===== src/rtl/fp_to_fixed.sv =====
// fp_to_fixed: multi-cycle IEEE 754 single-precision to signed fixed-point converter.
// FSM: IDLE -> UNPACK -> SHIFT (one bit per cycle) -> ROUND -> OUTPUT -> IDLE.
// Optional build macro FP2FIX_ROUND_EN: round half away from zero instead of truncating.
module fp_to_fixed #(
    parameter int unsigned FRAC_BITS = 0
) (
    input  logic        clk,
    input  logic        rst,
    input  logic [31:0] num_in,
    input  logic        start,
    output logic [31:0] int_out,
    output logic        done,
    output logic        ovf,
    output logic        busy
);

    typedef enum logic [2:0] {StIdle, StUnpack, StShift, StRound, StOutput} state_e;

    localparam logic signed [10:0] FB = 11'(FRAC_BITS);

    state_e r_state;
    state_e w_state_nxt;

    logic [31:0] r_num;
    logic [31:0] r_mag;
    logic [31:0] r_res;
    logic [4:0]  r_cnt;
    logic        r_sign;
    logic        r_left;
    logic        r_sat;
`ifdef FP2FIX_ROUND_EN
    logic        r_guard;
`endif

    logic              w_sign;
    logic [7:0]        w_exp;
    logic [22:0]       w_frac;
    logic signed [10:0] w_e;
    logic signed [10:0] w_ef;
    logic signed [10:0] w_s;
    logic              w_sat_ovf;
    logic              w_zero_res;
    logic              w_skip;
    logic [31:0]       w_sat_val;
    logic [31:0]       w_rmag;

    // Decode the captured operand; only meaningful while in UNPACK.
    always_comb begin
        w_sign     = r_num[31];
        w_exp      = r_num[30:23];
        w_frac     = r_num[22:0];
        w_e        = $signed({3'b000, w_exp}) - 11'sd127;
        w_ef       = w_e + FB;
        w_s        = w_ef - 11'sd23;
        // -2^31 exactly fits, so that one case is not an overflow.
        w_sat_ovf  = (w_exp == 8'hFF) ||
                     ((w_exp != 8'h00) && (w_ef >= 11'sd31) &&
                      !(w_sign && (w_ef == 11'sd31) && (w_frac == 23'd0)));
        w_zero_res = (w_exp == 8'h00) || ((w_exp != 8'hFF) && (w_ef < -11'sd1));
        w_skip     = w_sat_ovf || w_zero_res || (w_s == 11'sd0);
        // NaN saturates positive regardless of sign.
        w_sat_val  = (((w_exp == 8'hFF) && (w_frac != 23'd0)) || !w_sign) ?
                     32'h7FFF_FFFF : 32'h8000_0000;
`ifdef FP2FIX_ROUND_EN
        // Right-shifted magnitude is below 2^24, so adding the guard cannot overflow.
        w_rmag     = r_mag + {31'd0, r_guard};
`else
        w_rmag     = r_mag;
`endif
    end

    // State register with synchronous active-low reset.
    always_ff @(posedge clk) begin
        if (!rst) begin
            r_state <= StIdle;
        end else begin
            r_state <= w_state_nxt;
        end
    end

    // Next-state logic.
    always_comb begin
        w_state_nxt = r_state;
        unique case (r_state)
            StIdle:   if (start) w_state_nxt = StUnpack;
            StUnpack: w_state_nxt = w_skip ? StRound : StShift;
            StShift:  if (r_cnt == 5'd1) w_state_nxt = StRound;
            StRound:  w_state_nxt = StOutput;
            StOutput: w_state_nxt = StIdle;
            default:  w_state_nxt = StIdle;
        endcase
    end

    // Datapath: capture, unpack, shift, round and output registers.
    always_ff @(posedge clk) begin
        if (!rst) begin
            r_num   <= '0;
            r_mag   <= '0;
            r_res   <= '0;
            r_cnt   <= '0;
            r_sign  <= 1'b0;
            r_left  <= 1'b0;
            r_sat   <= 1'b0;
`ifdef FP2FIX_ROUND_EN
            r_guard <= 1'b0;
`endif
            int_out <= '0;
            ovf     <= 1'b0;
            done    <= 1'b0;
        end else begin
            done <= 1'b0;
            unique case (r_state)
                StIdle: begin
                    if (start) r_num <= num_in;
                end
                StUnpack: begin
                    r_sign  <= w_sign;
                    r_sat   <= w_sat_ovf;
                    r_res   <= w_sat_val;
                    r_left  <= ~w_s[10];
                    r_cnt   <= 5'(w_s[10] ? -w_s : w_s);
                    r_mag   <= w_zero_res ? 32'd0 : {8'd0, 1'b1, w_frac};
`ifdef FP2FIX_ROUND_EN
                    r_guard <= 1'b0;
`endif
                end
                StShift: begin
                    r_cnt <= r_cnt - 5'd1;
                    if (r_left) begin
                        r_mag <= {r_mag[30:0], 1'b0};
                    end else begin
                        r_mag   <= {1'b0, r_mag[31:1]};
`ifdef FP2FIX_ROUND_EN
                        // Only the last bit shifted out matters for half-away rounding.
                        r_guard <= r_mag[0];
`endif
                    end
                end
                StRound: begin
                    if (!r_sat) r_res <= r_sign ? -w_rmag : w_rmag;
                end
                StOutput: begin
                    int_out <= r_res;
                    ovf     <= r_sat;
                    done    <= 1'b1;
                end
                default: ;
            endcase
        end
    end

    assign busy = (r_state != StIdle);

endmodule


===== config.mk =====
export PLATFORM = ihp-sg13g2
export DESIGN_NAME = fp_to_fixed
export DESIGN_NICKNAME = d
export VERILOG_FILES = /design/src/rtl/fp_to_fixed.sv
export SDC_FILE = /design/constraint.sdc
export NUM_CORES = 1
export LEC_CHECK = 0
export BUFFER_PORTS_ARGS = -buffer_cell sg13g2_buf_2
export CAP_MARGIN = 10
export CORE_MARGIN = 17
export CORE_UTILIZATION = 54
export DETAILED_ROUTE_END_ITERATION = 7
export GPL_ROUTABILITY_DRIVEN = 0
export PLACE_DENSITY = 0.78
export SLEW_MARGIN = 30
export SYNTH_ARGS = -nofsm -noshare
export SYNTH_HDL_FRONTEND = slang
export SYNTH_SLANG_ARGS = --single-unit
export TNS_END_PERCENT = 20

===== constraint.sdc =====
create_clock -name clk -period 1.4 [get_ports clk]
set_input_delay 0.07 -clock clk [delete_from_list [all_inputs] [get_ports clk]]
set_output_delay 0.07 -clock clk [all_outputs]
set_load 0.005 [all_outputs]

* Word-level counts from Yosys, hierarchy flattened *
Index checks and enable logic that the tools add are counted.
Widths: inputs -> output; s select.

storage, ports and cells
  flip-flop bits (word level) = 141
  output and inout port bits = 35

cells by class
  $add $sub $neg = 5
  order comparisons = 2
  equality and inequality tests = 11
  multiplexer cells = 14
  bitwise gates (word level) = 1
  reductions and logical operators = 25

operator list
  operator              count
  $mux 32               4
  $pmux 32 s2           2
  $neg 32->32           1
  $mux 24               1
  $logic_not 23->1      1
  $reduce_bool 23->1    1
  $pmux 3 s4            1
  $logic_not 11->1      1
  $pmux 5 s2            1
  $sub 9x6->10 const B  1
  $eq 9x6->1 const B    1
  $ge 9x6->1 const B    1
  $lt 9x1->1 const B    1
  $sub 8x7->9 const B   1
  $eq 8x8->1 const B    1
  $logic_not 8->1       1
  $ne 8x8->1 const B    1
  $reduce_bool 8->1     1
  $eq 3x2->1 const B    2
  $logic_and 1x1->1     6
  $mux 3                2
  $ne 2x2->1 const B    3
  $reduce_and 2->1      3
  $eq 5x1->1 const B    1
  12 further kinds      19

* Depth between registers and ports, before layout *
Gate-level depths: netlist of run 1.

  word-level depth = 11
  gate-level depth with buffers = 9

* Worst setup path after synthesis of run 1 *
No wires, ideal clock.

  path type = register -> register
  start = register r_mag[0]
  end = register r_res[30]
  arrival = 1,236 ps
  required time = 1,281 ps
  setup slack = 45 ps
  stages on the path, launching flop included = 9
  buffers on the path = 2
  cells stage by stage = dfrbpq_1 -> buf_8 -> nor4_2 -> and4_1 -> nand3_1 -> buf_4 -> nor4_2 -> mux2_1 -> or2_1

on the way
  longest elaborated chain between the ends = 4

RTL lines
  item                    line  text
  from (decl)             25    logic [31:0] r_mag;
  from (signal assigned)  122   r_mag <= w_zero_res ? 32'd0 : {8'd0, 1'b1, w_frac};
  from (signal assigned)  130   r_mag <= {r_mag[30:0], 1'b0};
  from (signal assigned)  132   r_mag <= {1'b0, r_mag[31:1]};
  $neg 32->32             140   if (!r_sat) r_res <= r_sign ? -w_rmag : w_rmag;
  $mux 32 (2 in a row)    140
  $pmux 32 s2             112   unique case (r_state)
  to (signal assigned)    119   r_res <= w_sat_val;
  to (signal assigned)    140
  to (decl)               26    logic [31:0] r_res;

No other way between the ends. The select of a mux whose other input is x is not followed.
A chain may end at the register's enable or synchronous reset.

* Final worst setup path of run 1 *
  start = register r_mag[16]
  end = register r_res[30]

The elaborated chain is that of the path after synthesis.

==> metrics.txt, run 1 <==
Post-Syn Area around 14000 um^2; RSZ-0062 raised after global routing true; Clock power frac 38.5%; YS warnings 1; synthesized flop and latch total around 140; first-pass GRT wire length between 40 and 50 mm; ANT nets after route 0; Synth Instances a little over 900; power per cell area 675.5 nW/um^2; initial antenna violation count 0; slew at the pin with the worst max-slew slack 0.2506 ns; Die W between 150 and 200 um; status complete, but fails checks; setup violators final 3; CP endpoint kind register; crit path DAT 1.69 ns; vias in the first global route between 7000 and 8000; Max Slew Vio Count 0; GR Layer Usage Metal4 0%; I/O Buffers between 60 and 70; core outline area ~26000 um^2; Root Driver buf_8; Setup WS pre-CTS -0.1848 ns; Post-DP HPWL 20.07 mm; Logic pwr share between 10% and 20%; routing usage on Metal3 about 16%; row count 42; Via Count 7243; sequential fraction of design power 47.9%; Worst Path Required about 1.7 ns; sequential area share after synthesis 48.16%; GRT overflow 0; share of cells above drive strength 1 between 10 and 15%; Layout area overhead 30.59%; fillers ~1100; H-tree Lvls 5; # Taps 0; smallest setup slack after layout -0.04146 ns; relative slew slack 90.01%; failing checks fanout limit, setup timing; largest net degree at the start of global routing 17; peak supply drop 11.17 mV; io pins 70; Synth cell types 35; max-fanout violation count 1; max cap viols 0; DR DRC count 0; initial core utilization 55.68%; Clock Skew 0.005192 ns; Fmax roughly 0.69 GHz; LEAKAGE 574.5 nW; Routed WL per cell approximately 22 um; DRT iter0 DRCs about 500; Post-synth top flop dfrbpq_1; Metal2 global-route usage approximately 24%; design internal power 0.01009 W; overall routed net length about 28 mm; Clock Latency Late Sink between 0.3 and 0.4 ns; busiest grt layer Metal2; Crit Path Category register to register; Die ar. 38800 um^2; switch share ~20%; CTS Buf Count 49; Startpoint Class register; Pre-Repair DR Iteration Count 5; Tmin final ~1.4 ns; clock sink count roughly 140; Core Util, Final ~73%; Avg Cell Area, Syn 15.66 um^2; Net Sw Power ~0.0026 W; Max Root-Sink Buffers 3; final-report hold violation count 0; clock transition at the registers of the reported paths 0.03 ns; Hold WS around 0.028 ns; Fin Setup TNS -0.05800 ns; ant diodes 0; crit path max fanout 4; TritonCTS clock tree done; vias per cell 5.641; GRT Total Usage 9.824%; Layout Nets ~1300; path category of the worst min-delay check primary input to register; fin crit share 103.0%; die height slightly below 200 um
repair_timing:
action                                  in CTS  in global routing
pin swaps                                    4                 18
hold buffers                                33                  0
resized for setup                            6                 30
setup buffers                                2                  5
endpoints found under the setup margin      25                 44
hold endpoints to repair                    33                  0
routing by layer:
layer | wire length [um] | part of all wire (%) | up-vias
Metal2 | 14780 | 52 | 3221
Metal5 | 0 | 0 | -
Metal3 | 12850 | 45 | 178
Metal1 | - | - | 3844
Metal4 | 831 | 2.9 | 0
registers in the layout, indices dropped and copies added, names as in the netlist, 3 cells and up:
| register | count |
|---|---|
| r_cnt | 5 |
| int_out | 32 |
| r_state | 3 |
| r_mag | 32 |
| r_num | 32 |
| r_res | 32 |
final cells by class:
type	count	area, um^2	share of cell area, %
clock inverter	13	70.76	0.3778
multi-input combinational	655	6526	34.84
inverter	21	114.3	0.6103
timing repair buffer	264	2575	13.75
clock buffer	49	1504	8.031
sequential	141	6916	36.93
tie	141	1023	5.464
kinds of logic after synthesis:
kind of cell	after synthesis	share of synthesized area [%]
and+or+nand+nor	357	21.66
muxes	43	5.440
xor gates and xnor gates	21	2.125
AOI/OAI and AO/OA	234	15.82
other	1	0.05060
buffers and inverters	119	6.743
DFF	141	48.16
cells in the mapped netlist, drive strengths merged (8+ instances only):
cell type,number,area [um^2]
nand2b,22,199.6
o21ai,110,997.9
or4,8,116.1
a21oi,79,738.5
nor2,54,395.5
a221oi,9,130.6
xnor2,16,232.2
a22oi,30,325.5
inv,21,114.3
nor4,13,174.2
nand2,110,805.6
nand3,45,408.2
dfrbpq,141,6907
nor3,26,243.1
or2,21,192.3
buf,98,852.8
and2,39,353.8
mux2,43,780.2
worst max-delay path: stages, from the launching register on:
cell,delay (ns)
dfrbpq_1,0.17
or4_1,0.22
nor4_2,0.14
buf_2,0.11
nand3_1,0.13
buf_4,0.13
nor4_2,0.13
mux2_1,0.19
or2_1,0.11
metrics by stage:
step                instances  total power [W]  area, um^2
CTS                      1279          0.01254       18540
global placement         1181         0.007556       16370
floorplan                1056         0.007201       15360
detailed placement       1182         0.007594       16380
global route             1284          0.01308       18730
finish                   1284          0.01265       18730
path summary, 6_finish.rpt:
path,depth (start not counted),slack (ns),startpoint,endpoint
worst max-delay path,8,-0.04,r_mag[16]$_SDFFE_PN0P_,r_res[30]$_SDFFE_PN0P_
worst max register to register,8,-0.04,r_mag[16]$_SDFFE_PN0P_,r_res[30]$_SDFFE_PN0P_
worst min register to register,2,0.29,ovf$_SDFFE_PN0P_,ovf$_SDFFE_PN0P_
worst min-delay path,5,0.03,rst,r_res[27]$_SDFFE_PN0P_
power groups by stage:
stage | Combinational (W) | Sequential [W] | Clock, W
finish | 0.00172 | 0.00606 | 0.00488
global route | 0.00189 | 0.00609 | 0.00510
CTS | 0.00159 | 0.00605 | 0.00490
detailed placement | 0.00150 | 0.00609 | 0
global placement | 0.00147 | 0.00608 | 0
floorplan | 0.00116 | 0.00604 | 0
cell usage in the layout (no fill, tap or decap), drive strengths merged, types with 8 or more instances in the layout:
cell type,instances
a221oi,9
nor4,13
or4,8
mux2,43
or2,21
nand2,110
dfrbpq,141
nand3,45
tiehi,141
o21ai,110
xnor2,16
nand2b,22
buf,280
and2,39
nor2,54
inv,34
dlygate4sd3,33
a22oi,30
nor3,26
a21oi,79
Note: power is estimated with default switching activity, not from simulation.
==> run 2, diff against run 1 <==
--- a/config.mk
+++ b/config.mk
@@ -12,6 +12,7 @@
 export DETAILED_ROUTE_END_ITERATION = 7
 export GPL_ROUTABILITY_DRIVEN = 0
 export PLACE_DENSITY = 0.78
+export SETUP_SLACK_MARGIN = 0.4
 export SLEW_MARGIN = 30
 export SYNTH_ARGS = -nofsm -noshare
 export SYNTH_HDL_FRONTEND = slang
==> metrics.txt, run 2 (synthesis results as in run 1) <==
Via Count 7128 (-1.6%); max cap viols 0 (unchanged); Endpoint, Worst Hold int_out[6]$_SDFFE_PN0P_; Max Slew Vio Count 0 (unchanged); CTS Buf Count 49 (unchanged); overall routed net length 27.97 mm (-1.7%); crit path DAT 1.58 ns (-0.11 ns); status complete, but fails checks; Non-Filler Instances 1289 (+0.39%); crit path max fanout 5 (+1); Crit Path Category register to register; Tmin final 1.322 ns (-0.1194 ns); Worst Path Required 1.66 ns (about the same); Core Util, Final 74.93% (+2.2 points); GRT overflow 0 (unchanged); row count 42 (unchanged); initial core utilization 55.68% (unchanged); Root Driver buf_8; share of cells above drive strength 1 18.46% (+4.2 points); GRT Total Usage 9.617% (-0.21 points); # Taps 0 (unchanged); DRT iter0 DRCs 456 (-9.5%); final-report hold violation count 0 (unchanged); fin crit share 94.43% (-8.5 points); Reg2Reg Depth 7 (-1); max-fanout violation count 1 (unchanged); vias in the first global route 7253 (-1.8%); HP Start int_out[6]$_SDFFE_PN0P_; DR DRC count 0 (unchanged); power per cell area 659.9 nW/um^2 (-2.3%); initial antenna violation count 0 (unchanged); Pre-Repair DR Iteration Count 4 (-1); Post-DP HPWL 19.94 mm (-0.65%); RSZ-0062 raised after global routing true; I/O Buffers 69 (unchanged); Startpoint Class register; footprint of the multi-input gates 6646 um^2 (+1.8%); commonest cells after routing, fill and taps aside tiehi (141), dfrbpq_1 (131), o21ai_1 (110); Die ar. 38800 um^2 (unchanged); vias per cell 5.530 (-2.0%); Die W 197.0 um (unchanged); Layout Nets 1313 (+0.38%); Fmax 0.7564 GHz (+9.0%); path category of the worst min-delay check register to register; relative slew slack 90.86% (+0.86 points); fillers 1063 (-7.2%); H-tree Lvls 5 (unchanged); Hold Crit Depth 2 (-3); failing checks fanout limit; ANT nets after route 0 (unchanged); Worst R2R Start r_mag[10]$_SDFFE_PN0P_; Register Area 6926 um^2 (+0.13%); core outline area 25760 um^2 (unchanged); Layout area overhead 34.56%; Reg2Reg Capture Point r_res[30]$_SDFFE_PN0P_; CP endpoint kind register; clock transition at the registers of the reported paths 0.02 ns (about the same); Hold WS 0.2932 ns (+0.2657 ns); Clock Latency Late Sink 0.37 ns (about the same); Max Root-Sink Buffers 3 (unchanged); die height 197.0 um (unchanged); Routed WL per cell 21.70 um (-2.1%); clock sink count 141 (unchanged); peak supply drop 26.42 mV (+140%); setup violators final 0 (-3); DP Cell Count 1160 (-1.9%); first-pass GRT wire length 44.32 mm (-2.4%); worst reg-to-reg setup slack 0.08 ns (+0.12 ns); io pins 70 (unchanged); TritonCTS clock tree done; largest net degree at the start of global routing 17 (unchanged); LEAKAGE 564.2 nW (-1.8%); most common cell after layout, fill and taps aside tiehi; Clock Skew 0.006389 ns (+0.001197 ns); ant diodes 0 (unchanged); slew at the pin with the worst max-slew slack 0.2291 ns (-0.02147 ns)
==> run 2: cell types whose count changed in the layout (fill, tap and decap cells not counted), moves of 8 or more <==
| cell | delta |
|---|---|
| buf_1 | -21 |
| buf_8 | +18 |
| a21oi_1 | -15 |
| a21oi_2 | +15 |
| buf_2 | +8 |
| nand2_1 | -8 |
| nand2_2 | +8 |
==> run 2: critical path, stage by stage (launching register included) <==
cell and delay [ns]:
dfrbpq_2 0.19, or4_1 0.22, nor4_2 0.17, nand3_1 0.13
buf_4 0.11, nor4_2 0.10, mux2_1 0.18, or2_1 0.10
==> run 2: what timing repair did <==
action / 4_1_cts / 5_1_grt
setup buffers: 26 / 7
gates cloned: 0 / 0
endpoints found under the hold margin: 37 / 0
endpoints found under the setup margin: 140 / 142
pin swaps: 27 / 19
resized for setup: 44 / 49
hold buffers: 34 / 0
==> run 2: layer usage <==
metal	wire length [um]	share of wire, %	vias up	global-route usage (%)
Metal1	-	-	3861	-
Metal2	14650	52	3077	23.99
Metal4	1004	3.6	6	0.05701
Metal5	22	0.079	-	0
Metal3	12300	44	184	15.36
==> run 2: stage by stage <==
stage	cell area (um^2)	setup WS (ns)	total power, W	TNS, ns
floorplan	15470	0.06411	0.007223	0
global placement	16320	0.001969	0.007553	0
detailed placement	16320	-0.006274	0.007592	-0.006274
CTS	18960	0.1110	0.01263	0
global route	19300	0.004018	0.01317	0
finish	19300	0.07797	0.01274	0
==> run 2: report_power, final <==
part / total [W] / switching (W) / internal, W
combinational: 0.00181 / 0.000950 / 0.000863
sequential: 0.00607 / 0.000154 / 0.00591
clock: 0.00485 / 0.00144 / 0.00341
==> run 2: layout make-up <==
cell class | instances | area share (%)
clock buffers | 49 | 7.794
inverters | 21 | 0.6017
flip-flops and latches | 141 | 35.88
clock inverters | 13 | 0.3666
tie cells | 141 | 5.302
repair buffers | 269 | 15.62
multi-input cells | 655 | 34.44
==> run 2: worst max path at each step <==
stage / startpoint / endpoint / depth (start not counted)
after global placement: r_mag[9]$_SDFFE_PN0P_ / r_res[30]$_SDFFE_PN0P_ / 7
after CTS: r_mag[3]$_SDFFE_PN0P_ / r_res[30]$_SDFFE_PN0P_ / 7
after floorplan: r_mag[2]$_SDFFE_PN0P_ / r_res[18]$_SDFFE_PN0P_ / 9
after detailed placement: r_mag[9]$_SDFFE_PN0P_ / r_res[30]$_SDFFE_PN0P_ / 7
after global routing: r_mag[10]$_SDFFE_PN0P_ / r_res[27]$_SDFFE_PN0P_ / 8
final: r_mag[10]$_SDFFE_PN0P_ / r_res[30]$_SDFFE_PN0P_ / 7
